`config.mk`:
```
export PLATFORM = asap7
export DESIGN_NAME = muldiv_unit
export DESIGN_NICKNAME = d
export VERILOG_FILES = /design/src/rtl/muldiv_pkg.sv /design/src/rtl/muldiv_step.sv /design/src/rtl/muldiv_unit.sv
export SDC_FILE = /design/constraint.sdc
export NUM_CORES = 1
export LEC_CHECK = 0
export ABC_AREA = 1
export BUFFER_PORTS_ARGS = -buffer_cell BUFx4_ASAP7_75t_R
export CAP_MARGIN = 20
export CORE_MARGIN = 1
export CORE_UTILIZATION = 50
export CORNER = BC
export DETAILED_ROUTE_END_ITERATION = 8
export PLACE_DENSITY = 0.72
export SYNTH_ARGS = -nofsm -noshare
export SYNTH_HDL_FRONTEND = slang
export SYNTH_SLANG_ARGS = --single-unit
```
`constraint.sdc`:
```
# times in ps, capacitances in fF
create_clock -name clk -period 280 [get_ports clk]
set_clock_uncertainty 20 [all_clocks]
set_input_delay 56 -clock clk [delete_from_list [all_inputs] [get_ports clk]]
set_output_delay 56 -clock clk [all_outputs]
set_load 1 [all_outputs]
```
`src/rtl/muldiv_pkg.sv`:
```
// Shared types for the iterative multiply/divide unit: funct3 codes, op and FSM enums.
// The divider is only built when MULDIV_DIV_EN is defined.
package muldiv_pkg;

  localparam logic [2:0] F3_MUL    = 3'b000;
  localparam logic [2:0] F3_MULH   = 3'b001;
  localparam logic [2:0] F3_MULHSU = 3'b010;
  localparam logic [2:0] F3_MULHU  = 3'b011;
  localparam logic [2:0] F3_DIV    = 3'b100;
  localparam logic [2:0] F3_DIVU   = 3'b101;
  localparam logic [2:0] F3_REM    = 3'b110;
  localparam logic [2:0] F3_REMU   = 3'b111;

  typedef enum logic [2:0] {
    OP_MUL    = F3_MUL,
    OP_MULH   = F3_MULH,
    OP_MULHSU = F3_MULHSU,
    OP_MULHU  = F3_MULHU,
    OP_DIV    = F3_DIV,
    OP_DIVU   = F3_DIVU,
    OP_REM    = F3_REM,
    OP_REMU   = F3_REMU
  } op_e;

  typedef enum logic [2:0] {
    S_IDLE,
    S_PREP,
    S_CALC,
    S_FIXUP,
    S_DONE
  } state_e;

endpackage

```
`src/rtl/muldiv_step.sv`:
```
// One CALC cycle: UNROLL chained single-bit shift-add (multiply) or restoring (divide) iterations.
// The divide path exists only when MULDIV_DIV_EN is defined.
module muldiv_step
  import muldiv_pkg::*;
#(
  parameter int XLEN   = 32,
  parameter int UNROLL = 1
) (
  input  logic            is_div_i,
  input  logic [XLEN-1:0] hi_i,
  input  logic [XLEN-1:0] lo_i,
  input  logic [XLEN-1:0] opnd_i,
  output logic [XLEN-1:0] hi_o,
  output logic [XLEN-1:0] lo_o
);

  logic [XLEN-1:0] hi_c [UNROLL+1];
  logic [XLEN-1:0] lo_c [UNROLL+1];

  assign hi_c[0] = hi_i;
  assign lo_c[0] = lo_i;

  genvar gi;
  generate
    for (gi = 0; gi < UNROLL; gi++) begin : g_bit
      // Multiply: {hi,lo} holds partial product above the unconsumed multiplier bits.
      logic [XLEN:0] mul_sum;
      assign mul_sum = {1'b0, hi_c[gi]} + (lo_c[gi][0] ? {1'b0, opnd_i} : '0);
`ifdef MULDIV_DIV_EN
      logic [XLEN:0] sh;
      logic [XLEN:0] diff;
      assign sh   = {hi_c[gi], lo_c[gi][XLEN-1]};
      assign diff = sh - {1'b0, opnd_i};
      assign hi_c[gi+1] = !is_div_i ? mul_sum[XLEN:1] :
                          (diff[XLEN] ? sh[XLEN-1:0] : diff[XLEN-1:0]);
      assign lo_c[gi+1] = !is_div_i ? {mul_sum[0], lo_c[gi][XLEN-1:1]} :
                          {lo_c[gi][XLEN-2:0], ~diff[XLEN]};
`else
      assign hi_c[gi+1] = mul_sum[XLEN:1];
      assign lo_c[gi+1] = {mul_sum[0], lo_c[gi][XLEN-1:1]};
`endif
    end
  endgenerate

`ifndef MULDIV_DIV_EN
  logic unused_is_div;
  assign unused_is_div = is_div_i;
`endif

  assign hi_o = hi_c[UNROLL];
  assign lo_o = lo_c[UNROLL];

endmodule

```
`src/rtl/muldiv_unit.sv`:
```
// Iterative RV32M-style multiply/divide unit: IDLE->PREP->CALC->FIXUP->DONE, XLEN/UNROLL CALC cycles.
// Define MULDIV_DIV_EN to build the divider; otherwise divide ops finish flagged illegal_op.
module muldiv_unit
  import muldiv_pkg::*;
#(
  parameter int XLEN   = 32,
  parameter int UNROLL = 1
) (
  input  logic            clk,
  input  logic            reset,
  input  logic            start,
  input  logic [2:0]      op,
  input  logic [XLEN-1:0] a,
  input  logic [XLEN-1:0] b,
  input  logic            flush,
  output logic            busy,
  output logic            done,
  output logic [XLEN-1:0] result,
  output logic            illegal_op
);

  localparam int STEPS = XLEN / UNROLL;
  localparam int CNT_W = $clog2(STEPS + 1);

  state_e            state_q, state_d;
  op_e               op_q, op_d;
  logic [XLEN-1:0]   a_q, a_d, b_q, b_d;
  logic [XLEN-1:0]   hi_q, hi_d, lo_q, lo_d, opnd_q, opnd_d;
  logic [XLEN-1:0]   result_q, result_d;
  logic [CNT_W-1:0]  cnt_q, cnt_d;
  logic              neg_q, neg_d, ill_q, ill_d;
  logic              done_q, done_d, illegal_q, illegal_d;

  logic [XLEN-1:0]   step_hi, step_lo, a_mag, b_mag, fix_val;
  logic [2*XLEN-1:0] prod, prod_s;
  logic              a_sgn, b_sgn, a_neg, b_neg, neg_c;

  muldiv_step #(.XLEN(XLEN), .UNROLL(UNROLL)) u_step (
    .is_div_i (op_q[2]),
    .hi_i     (hi_q),
    .lo_i     (lo_q),
    .opnd_i   (opnd_q),
    .hi_o     (step_hi),
    .lo_o     (step_lo)
  );

  // Operand magnitudes and result sign; MULHSU treats only a as signed.
  always_comb begin
    a_sgn = 1'b0;
    b_sgn = 1'b0;
    case (op_q)
      OP_MULH, OP_DIV, OP_REM: begin a_sgn = 1'b1; b_sgn = 1'b1; end
      OP_MULHSU:               a_sgn = 1'b1;
      default:                 ;
    endcase
    a_neg = a_sgn & a_q[XLEN-1];
    b_neg = b_sgn & b_q[XLEN-1];
    a_mag = a_neg ? -a_q : a_q;
    b_mag = b_neg ? -b_q : b_q;
    neg_c = (op_q == OP_REM) ? a_neg : (a_neg ^ b_neg);
  end

  always_comb begin
    prod    = {hi_q, lo_q};
    prod_s  = neg_q ? -prod : prod;
    fix_val = (op_q == OP_MUL) ? prod_s[XLEN-1:0] : prod_s[2*XLEN-1:XLEN];
`ifdef MULDIV_DIV_EN
    if (op_q[2]) begin
      fix_val = op_q[1] ? hi_q : lo_q;
      fix_val = neg_q ? -fix_val : fix_val;
    end
`endif
  end

`ifdef MULDIV_DIV_EN
  logic            div_zero, div_ovf;
  logic [XLEN-1:0] fast_val;
  assign div_zero = (b_q == '0);
  assign div_ovf  = a_sgn && (a_q == {1'b1, {(XLEN-1){1'b0}}}) && (b_q == '1);
  assign fast_val = op_q[1] ? (div_zero ? a_q : '0) : (div_zero ? '1 : a_q);
`endif

  always_comb begin
    state_d   = state_q;
    op_d      = op_q;
    a_d       = a_q;
    b_d       = b_q;
    hi_d      = hi_q;
    lo_d      = lo_q;
    opnd_d    = opnd_q;
    cnt_d     = cnt_q;
    neg_d     = neg_q;
    ill_d     = ill_q;
    result_d  = result_q;
    done_d    = 1'b0;
    illegal_d = 1'b0;
    case (state_q)
      S_IDLE: if (start) begin
        op_d    = op_e'(op);
        a_d     = a;
        b_d     = b;
        state_d = S_PREP;
      end
      S_PREP: begin
        hi_d    = '0;
        lo_d    = a_mag;
        opnd_d  = b_mag;
        neg_d   = neg_c;
        cnt_d   = '0;
        ill_d   = 1'b0;
        state_d = S_CALC;
        if (op_q[2]) begin
`ifdef MULDIV_DIV_EN
          if (div_zero || div_ovf) begin
            lo_d    = fast_val;
            state_d = S_DONE;
          end
`else
          lo_d    = '0;
          ill_d   = 1'b1;
          state_d = S_DONE;
`endif
        end
      end
      S_CALC: begin
        hi_d  = step_hi;
        lo_d  = step_lo;
        cnt_d = cnt_q + CNT_W'(1);
        if (cnt_q == CNT_W'(STEPS - 1)) state_d = S_FIXUP;
      end
      S_FIXUP: begin
        lo_d    = fix_val;
        state_d = S_DONE;
      end
      S_DONE: begin
        result_d  = lo_q;
        done_d    = 1'b1;
        illegal_d = ill_q;
        state_d   = S_IDLE;
      end
      default: state_d = S_IDLE;
    endcase
    // Flush also drops a start presented in IDLE.
    if (flush) begin
      state_d   = S_IDLE;
      result_d  = result_q;
      done_d    = 1'b0;
      illegal_d = 1'b0;
    end
  end

  always_ff @(posedge clk) begin
    if (!reset) begin
      state_q   <= S_IDLE;
      result_q  <= '0;
      done_q    <= 1'b0;
      illegal_q <= 1'b0;
      cnt_q     <= '0;
      ill_q     <= 1'b0;
    end else begin
      state_q   <= state_d;
      result_q  <= result_d;
      done_q    <= done_d;
      illegal_q <= illegal_d;
      cnt_q     <= cnt_d;
      ill_q     <= ill_d;
    end
  end

  always_ff @(posedge clk) begin
    op_q   <= op_d;
    a_q    <= a_d;
    b_q    <= b_d;
    hi_q   <= hi_d;
    lo_q   <= lo_d;
    opnd_q <= opnd_d;
    neg_q  <= neg_d;
  end

  assign busy       = (state_q != S_IDLE);
  assign done       = done_q;
  assign result     = result_q;
  assign illegal_op = illegal_q;

endmodule

```
==> flow_summary_export.csv, run 1 <==
group,metric,value,unit
setup_path,critPathKind,"flop to flop",
sta,hold_viol_final,0,
synthesis,ys_seq_area_share,24.6,%
synthesis,ys_types,46,
power,p_leak,0.187,uW
floorplan,start_util,50.9,%
global_routing,grt-busiest-layer,"M2",
sta,slew_viol_final,0,
cells_and_area,fill_cells,2557,
power,power.internal,3150,uW
global_routing,grt_use_total,12.7,%
clocking,cts_buffers,13,
synthesis,yosysWarningCount,1,
detailed_routing,firstDrtPassIters,5,
setup_path,rr_endpoint,"hi_q[25]$_SDFFCE_PN0P_",
setup_path,r2r_slack,1,ps
setup_path,arrival,311,ps
sta,whs,3.20,ps
power,powerDensity,19600,nW/um2
detailed_routing,drc,0,
global_routing,grt-ovfl-total,0,
global_routing,grt.m4_usage,3.40,%
cells_and_area,final_cell_mix,"279 x INVx1, 273 x NAND2x1, 208 x DFFHQNx1",
setup_path,crit_required,312,ps
power,p_total,5420,uW
floorplan,num_rows,81,
detailed_routing,wire_per_inst,2.44,um
worst_hold_path,hold_depth,3,
power,sw_frac_of_total,41.7,%
power,p_clk_share,16.6,%
run_status,status,"complete, no violations",
global_routing,grt_pass1_wl,9390,um
placed_design,portBuffers,105,
detailed_routing,viasPerCell,7.58,
cells_and_area,syn_to_final_growth,12.3,%
power,ir_drop,8.22,mV
floorplan,io_pins,106,
detailed_routing,dr_total_vias,19600,
synthesis,syn_inst,2204,
detailed_routing,wirelength,6310,um
placed_design,place_congestion,0.641,
sta,slew_headroom,65.4,%
setup_path,critical_path.max_fanout,14,
sta,rsz0062_at_grt,"true",
cells_and_area,drive_gt1_share,30.8,%
synthesis,netlist_area,247,um2
global_routing,grt_pass1_vias,17100,
sta,max_freq,3590,MHz
worst_hold_path,min_from,"a[9]",
clocking,cts_root_buffer,"BUFx8",
clocking,cts_tree,"built",
floorplan,die_x,24.2,um
global_routing,use_m3,24.6,%
sta,final-setup-viol-count,0,
sta,finalCriticalPeriod,279,ps
synthesis,synthFlopType,"DFFHQNx1",
cells_and_area,final_common_cell,"INVx1",
setup_path,cp-end-kind,"flop",
clocking,htree_levels,1,
setup_path,startpoint_type,"flop",
sta,fin_crit_sh,99.5,%
cells_and_area,fin_util,57.2,%
worst_hold_path,hold_end,"a_q[9]$_DFFE_PP_",
setup_path,r2r_cells,13,
power,p_comb_share,51.5,%
cells_and_area,final_nets,2491,
synthesis,ys_seq_elements,208,
power,p_seq_share,31.9,%
detailed_routing,ant_nets,0,
setup_path,r2r-start,"lo_q[0]$_DFFE_PP_",
detailed_routing,drtIter0Drc,290,
run,max_cap_viol_count,0,
clocking,path_clk_slew,13,ps
floorplan,dieArea,586,um2
clocking,clockBufferDepth,3,
synthesis,synthArstFlopShare,0,%
cells_and_area,n_antenna_cell,0,
placed_design,place_hpwl,5120,um
worst_hold_path,hp-class,"primary input to flop",
global_routing,grt_max_degree,49,
clocking,cts_sinks,208,
sta,worstMarginPinSlew,111,ps
clocking,clk_latency,64,ps
global_routing,grt_use_m2,31.7,%
floorplan,core,484,um2
power,p_switching,2260,uW
sta,setup_tns,0,ps
synthesis,synth.avg_cell_area,0.112,um2
floorplan,die_h,24.2,um
synthesis,syn_nets,2276,
-- critical path: stages (launching register included) --
cell      delay (ps)
DFFHQNx1          41
BUFx6f            20
BUFx3             25
OR3x1             25
NAND2x1           18
NOR2x1            18
NAND2x1           15
INVx1             12
NAND2x1           14
NOR2x1            13
OAI21x1            8
NAND2x1           10
AND2x2            17
OAI21x1            8
-- worst max path at each step --
stage / cells after the start / to / from / slack [ps]
3_5_place_dp: 13 / hi_q[25]$_SDFFCE_PN0P_ / lo_q[0]$_DFFE_PP_ / 2
5_1_grt: 13 / hi_q[28]$_SDFFCE_PN0P_ / lo_q[0]$_DFFE_PP_ / -7
2_1_floorplan: 14 / hi_q[23]$_SDFFCE_PN0P_ / lo_q[0]$_DFFE_PP_ / -3
4_1_cts: 13 / hi_q[28]$_SDFFCE_PN0P_ / lo_q[0]$_DFFE_PP_ / 5
6_report: 13 / hi_q[25]$_SDFFCE_PN0P_ / lo_q[0]$_DFFE_PP_ / 1
3_3_place_gp: 13 / hi_q[25]$_SDFFCE_PN0P_ / lo_q[0]$_DFFE_PP_ / 5
-- metrics by stage --
stage               instance area, um2  std cells  worst slack (ps)
floorplan                          247       2204             -2.60
finish                             277       2586              1.27
detailed placement                 265       2489              1.73
CTS                                274       2562              4.56
global placement                   265       2489              4.63
global route                       277       2586             -7.37
-- sequential cells by signal (all words and copies together), names as in the netlist --
signal	count
illegal_op	1
op_q	3
state_q	3
cnt_q	6
result	32
opnd_q	32
done	1
hi_q	32
a_q	32
ill_q	1
lo_q	32
b_q	32
neg_q	1
-- repair_timing --
action                                  CTS  global route
endpoints found under the hold margin    52            12
setup buffers                             0            11
gates resized for setup                   0            16
endpoints found under the setup margin    0            20
hold buffers                             53            12
-- routing by layer --
layer	vias up	routed length (um)
M5	0	118
M7	-	0
M2	10600	2470
M3	1297	2930
M1	7618	-
M6	0	0
M4	111	786
-- logic make-up (layout without fill, tap and decap cells) --
kind of cell    Yosys count  after routing  share of synthesized area [%]
simple gates            857            857                           32.3
fa+ha+maj                 1              1                         0.0828
compound gates          663            663                           29.1
buf+inv                 394            614                           8.62
xor+xnor                 81             81                           5.28
flops                   208            208                           24.6
-- synth_stat cells (all sizes together) (25+ instances only) --
cell type,count,area [um2]
OR3,25,2.26
AND2,115,10.1
NAND2,294,26.5
XOR2,75,12.0
AND4,26,2.65
OA21,154,15.7
AO21,150,13.1
OAI21,165,19.2
AND3,127,11.2
BUF,102,8.27
DFFHQN,208,60.7
NOR2,217,19.7
INV,292,13.0
AOI21,155,18.1
-- area by class of cell --
cell class / count / area (um2) / share of cell area (%)
inverters: 292 / 13.1 / 4.74
repair buffers: 301 / 27.8 / 10.0
multi-input cells: 1602 / 165 / 59.8
clock inverters: 3 / 0.262 / 0.0948
clock buffers: 17 / 4.71 / 1.70
well taps: 162 / 4.72 / 1.71
repair inverters: 1 / 0.0875 / 0.0316
flip-flops and latches: 208 / 60.7 / 21.9
-- power groups by stage --
stage	sequential (uW)	clock (uW)	combinational [uW]
finish	1730	898	2790
global route	1740	936	2880
CTS	1730	903	2710
detailed placement	1760	0	2680
global placement	1760	0	2660
floorplan	1700	0	2290
Power figures use the tool's default switching activity.
==> inputs of run 2 (changes only) <==
CORE_UTILIZATION = 56   (was 50)
PLACE_DENSITY = 0.79   (was 0.72)
==> run 2 against run 1 <==
  * Critical path depth fell by 1
  * Largest cell class unchanged
  * Critical path type unchanged
  * Utilization rose by 8.1 points
  * The flow now finishes with violations (setup timing)
  * Routed wire length fell by 0.75%
  * Clock power rose by 7.2%
  * Sequential share of layout area fell by 0.58 points
  * Maximum frequency fell by 0.71%
==> flow_summary_export.csv, run 2 (synthesized netlist as in run 1, its figures left out) <==
group,metric,value,unit
cells_and_area,final_cell_mix,"272 x INVx1, 267 x NAND2x1, 208 x DFFHQNx1",
setup_path,crit_required,323,ps
placed_design,place_hpwl,4840,um
global_routing,grt_max_degree,49,
floorplan,num_rows,77,
placed_design,placedCellCount,2457,
setup_path,cp-end-kind,"flop",
setup_path,rr_endpoint,"hi_q[27]$_SDFFCE_PN0P_",
worst_hold_path,hold_end,"a_q[18]$_DFFE_PP_",
global_routing,grt_use_total,13.8,%
global_routing,grt_pass1_wl,9470,um
sta,max_freq,3560,MHz
floorplan,die_h,23.0,um
worst_hold_path,hold_depth,4,
clocking,cts_root_buffer,"BUFx4",
global_routing,grt_pass1_vias,17800,
cells_and_area,syn_to_final_growth,15.3,%
worst_hold_path,min_from,"a[18]",
run,max_cap_viol_count,0,
detailed_routing,firstDrtPassIters,4,
detailed_routing,dr_total_vias,20300,
sta,slew_viol_final,0,
setup_path,r2r_slack,-0.7,ps
setup_path,r2r_cells,12,
floorplan,io_pins,106,
setup_path,startpoint_type,"flop",
detailed_routing,drc,0,
placed_design,portBuffers,105,
sta,worst_slack,-0.722,ps
cells_and_area,finalNonFillerCells,2674,
setup_path,critical_path.max_fanout,12,
setup_path,arrival,324,ps
detailed_routing,wirelength,6260,um
cells_and_area,final_nets,2576,
power,p_leak,0.192,uW
clocking,htree_levels,1,
sta,hold_viol_final,0,
run_status,status,"finished with violations",
placed_design,dp_worst_setup_slack,-3.55,ps
floorplan,die_x,23.0,um
clocking,path_clk_slew,13,ps
clocking,cts_tree,"built",
floorplan,dieArea,528,um2
sta,rsz0062_at_grt,"true",
detailed_routing,wire_per_inst,2.34,um
sta,worstMarginPinSlew,122,ps
cells_and_area,multiInputGateArea,166,um2
clocking,cts_buffers,25,
sta,finalCriticalPeriod,281,ps
clocking,cts_sinks,208,
sta,slew_headroom,61.7,%
sta,fin_crit_sh,100,%
placed_design,place_congestion,0.686,
setup_path,r2r-start,"lo_q[0]$_DFFE_PP_",
cells_and_area,fill_cells,2215,
worst_hold_path,hp-class,"primary input to flop",
cells_and_area,drive_gt1_share,34.3,%
clocking,clk_latency,74,ps
floorplan,start_util,56.6,%
detailed_routing,ant_nets,0,
setup_path,critPathKind,"flop to flop",
global_routing,grt-ovfl-total,0,
cells_and_area,n_antenna_cell,0,
cells_and_area,seq_area,60.7,um2
detailed_routing,viasPerCell,7.57,
clocking,clockBufferDepth,3,
run_status,violations,"setup timing",
power,ir_drop,5.57,mV
setup_path,crit_start,"lo_q[0]$_DFFE_PP_",
floorplan,core,436,um2
detailed_routing,drtIter0Drc,337,
cells_and_area,final_common_cell,"INVx1",
sta,final-setup-viol-count,2,
power,powerDensity,19400,nW/um2
==> run 2: worst max-delay path by stage <==
stage	end	slack, ps
6_report	hi_q[27]$_SDFFCE_PN0P_	-0.7
5_1_grt	hi_q[31]$_SDFFCE_PN0P_	-8
4_1_cts	hi_q[30]$_SDFFCE_PN0P_	1
3_5_place_dp	hi_q[23]$_SDFFCE_PN0P_	-4
3_3_place_gp	hi_q[23]$_SDFFCE_PN0P_	0.6
2_1_floorplan	hi_q[23]$_SDFFCE_PN0P_	-3
==> run 2: where the power goes <==
part           total (uW)  internal (uW)  switching (uW)
Combinational        2820           1250            1570
Clock                 963            534             428
Sequential           1740           1460             284
Total                5530           3240            2290
==> run 2: per-stage QoR <==
stage / TNS [ps] / util (%) / total power (uW) / instance area (um2) / hold WS (ps)
after floorplan: -5.10 / - / 3990 / 247 / 15.1
after global placement: 0 / 60.3 / 4340 / 263 / 16.0
after detailed placement: -8.33 / 60.3 / 4370 / 263 / 16.2
after CTS: 0 / 64.0 / 5350 / 279 / 0.0111
after global routing: -65.8 / 65.3 / 5670 / 284 / 0.479
final: -1.19 / 65.3 / 5530 / 284 / 5.44
==> run 2: area by class of cell <==
type	count	share of cell area, %
clock inverters	5	0.128
repair buffers	374	11.7
clock buffers	38	2.07
multi-input cells	1602	58.5
repair inverters	1	0.0308
flip-flops and latches	208	21.3
inverters	292	4.64
well taps	154	1.58
==> run 2: what timing repair did <==
item | CTS | global route
setup endpoints to repair | 4 | 18
endpoints found under the hold margin | 69 | 8
gates cloned | 0 | 2
resized for setup | 2 | 42
setup buffers | 2 | 34
pin swaps | 2 | 56
hold buffers | 128 | 8
==> run 2: routing by layer <==
metal  routed length [um]  global-route usage, %
M5                    140                   2.28
M3                   3020                   27.7
M6                      0                 0.0117
M7                      5                  0.106
M2                   2280                   33.2
M4                    807                   3.49
==> run 2: worst max-delay path: stages, from the launching register on <==
cell,delay (ps)
DFFHQNx1,45
BUFx6f,22
BUFx12f,16
OA21x2,20
NOR2x1,14
NAND2x1,22
NOR2x1,24
NAND2x1,21
NOR2x1,14
OAI21x1,8
NAND2x1,10
AND2x2,18
OAI21x1,8
==> inputs of run 3 (changes only) <==
CTS_BUF_LIST = BUFx4_ASAP7_75t_R BUFx8_ASAP7_75t_R BUFx16f_ASAP7_75t_R   (was default)
==> run 3 against run 2 <==
  * The flow still finishes with violations (setup timing)
  * Die area unchanged
  * Total power grew 0.53%
  * Largest cell class unchanged
  * Non-clock buffer count grew 1
  * Flip-flop and latch count stayed put
  * Setup slack lost 1.9 ps
  * Utilization grew 0.15 points
  * Count of clock-buffer cells in the layout fell by 1
  * Maximum frequency is 0.65% lower
  * Routed wire length is 0.37% lower
  * Design area increased by 0.23%
  * Largest power group unchanged
  * Via count down 0.82%
==> flow_summary_export.csv, run 3 (synthesized netlist as in run 1, its figures left out) <==
group,metric,value,unit
setup_path,crit_required,317,ps
setup_path,startpoint_type,"flop",
clocking,cts_buffers,25,
floorplan,io_pins,106,
cells_and_area,final_common_cell,"INVx1",
cells_and_area,seq_area,60.7,um2
detailed_routing,drc,0,
floorplan,dieArea,528,um2
detailed_routing,ant_nets,0,
setup_path,critical_path.max_fanout,4,
global_routing,grt_pass1_vias,17800,
floorplan,die_h,23.0,um
setup_path,critPathMaxStageDelay,45,ps
detailed_routing,m3_length,2990,um
clocking,path_clk_slew,13,ps
setup_path,arrival,320,ps
power,p_total,5560,uW
clocking,cts_sinks,208,
cells_and_area,final_nets,2577,
placed_design,place_hpwl,4840,um
cells_and_area,drive_gt1_share,34.5,%
placed_design,place_congestion,0.686,
clocking,cts_root_buffer,"BUFx4",
power,powerDensity,19500,nW/um2
worst_hold_path,min_from,"b[8]",
run_status,status,"finished with violations",
sta,slew_viol_final,0,
setup_path,crit_start,"lo_q[0]$_DFFE_PP_",
floorplan,start_util,56.6,%
setup_path,slowest_stage,"DFFHQNx1",
run_status,violations,"setup timing",
sta,hold_viol_final,0,
setup_path,critPathKind,"flop to flop",
setup_path,cp_num_buf_inv,4,
clocking,clk_latency,73,ps
power,ir_drop,5.90,mV
placed_design,portBuffers,105,
sta,fin_crit_sh,101,%
cells_and_area,final_cell_mix,"270 x INVx1, 266 x NAND2x1, 208 x DFFHQNx1",
clocking,htree_levels,1,
detailed_routing,drtIter0Drc,344,
run,max_cap_viol_count,0,
detailed_routing,viasPerCell,7.51,
sta,slew_headroom,62.5,%
sta,finalCriticalPeriod,283,ps
cells_and_area,n_antenna_cell,0,
placed_design,placedCellCount,2457,
floorplan,num_rows,77,
sta,final-setup-viol-count,4,
detailed_routing,wire_per_inst,2.33,um
detailed_routing,wl_m2,2280,um
worst_hold_path,hp-class,"primary input to flop",
clocking,clockBufferDepth,3,
cells_and_area,multiInputGateArea,167,um2
cells_and_area,finalNonFillerCells,2675,
setup_path,cp-end-kind,"flop",
power,p_leak,0.193,uW
global_routing,grt_pass1_wl,9440,um
cells_and_area,syn_to_final_growth,15.6,%
setup_path,critPathTopFamily,"buffers and inverters",
detailed_routing,top_layer,"M7",
sta,rsz0062_at_grt,"true",
sta,worstMarginPinSlew,120,ps
detailed_routing,firstDrtPassIters,6,
global_routing,grt_max_degree,49,
setup_path,r2r-start,"lo_q[0]$_DFFE_PP_",
setup_path,cp_cell_sequence,"BUFx3 -> NOR2x2 -> NAND2x2 -> INVx2 -> FAx1 -> INVx1 -> AOI211x1 -> BUFx3 -> NOR3x1 -> OAI21x1 -> NAND2x1 -> XOR2x2 -> OAI22x1",
global_routing,grt-ovfl-total,0,
detailed_routing,wirelength,6240,um
global_routing,grt_use_total,13.7,%
sta,max_freq,3540,MHz
cells_and_area,fill_cells,2206,
sta,worst_slack,-2.57,ps
setup_path,crit_top_cell,"BUFx3",
floorplan,die_x,23.0,um
floorplan,core,436,um2
clocking,cts_tree,"built",
detailed_routing,dr_total_vias,20100,
detailed_routing,detailroute.wirelength.m4,799,um
==> run 3: worst paths after layout <==
path	endpoint	slack, ps	cells past startpoint
setup reg to reg	hi_q[13]$_SDFFCE_PN0P_	-3	13
hold reg to reg	result[5]$_SDFFE_PN0P_	16	1
hold / removal	b_q[8]$_DFFE_PP_	6	4
setup / recovery	hi_q[13]$_SDFFCE_PN0P_	-3	13
==> run 3: per-stage QoR <==
stage	TNS, ps	instance area (um2)	hold WS, ps	utilization [%]	worst slack [ps]
floorplan	-5.10	247	15.1	-	-2.60
detailed placement	-8.33	263	16.2	60.3	-3.55
CTS	0	279	0.103	64.1	0.208
global placement	0	263	16.0	60.3	0.626
finish	-7.04	285	5.61	65.4	-2.57
global route	-122	285	0.344	65.4	-12.0
==> run 3: power breakdown <==
| group | total (uW) | internal (uW) | switching (uW) |
|---|---|---|---|
| Sequential | 1740 | 1460 | 285 |
| Combinational | 2830 | 1250 | 1580 |
| Clock | 984 | 559 | 425 |
==> run 3: routing by layer <==
| layer | track usage (%) | up-vias |
|---|---|---|
| M1 | - | 7799 |
| M2 | 33.3 | 10800 |
| M3 | 27.6 | 1354 |
| M4 | 3.38 | 133 |
| M5 | 2.36 | 2 |
| M6 | 0.0117 | 2 |
| M7 | 0.106 | - |
==> run 3: tightest hold or removal path, delay by kind of cell <==
kind / cells / cell delay, ps
AO/OA/AOI/OAI: 1 / 13
AND/OR/NAND/NOR: 1 / 13
buffers and inverters: 2 / 28
==> run 3: timing repair <==
action                                  CTS  global route
hold endpoints to repair                 69             2
hold buffers                            134             2
gates cloned                              0             2
resized for setup                         2            48
endpoints found under the setup margin    5            22
setup buffers                             2            35
pin swaps                                 2            53
==> run 3: layout make-up <==
| type | instances | share of cell area, % |
|---|---|---|
| Clock buffer | 37 | 2.12 |
| Timing Repair inverter | 1 | 0.0307 |
| Multi-Input combinational cell | 1602 | 58.4 |
| Sequential cell | 208 | 21.3 |
| Clock inverter | 6 | 0.148 |
| Tap cell | 154 | 1.58 |
| Inverter | 292 | 4.64 |
| Timing Repair Buffer | 375 | 11.8 |
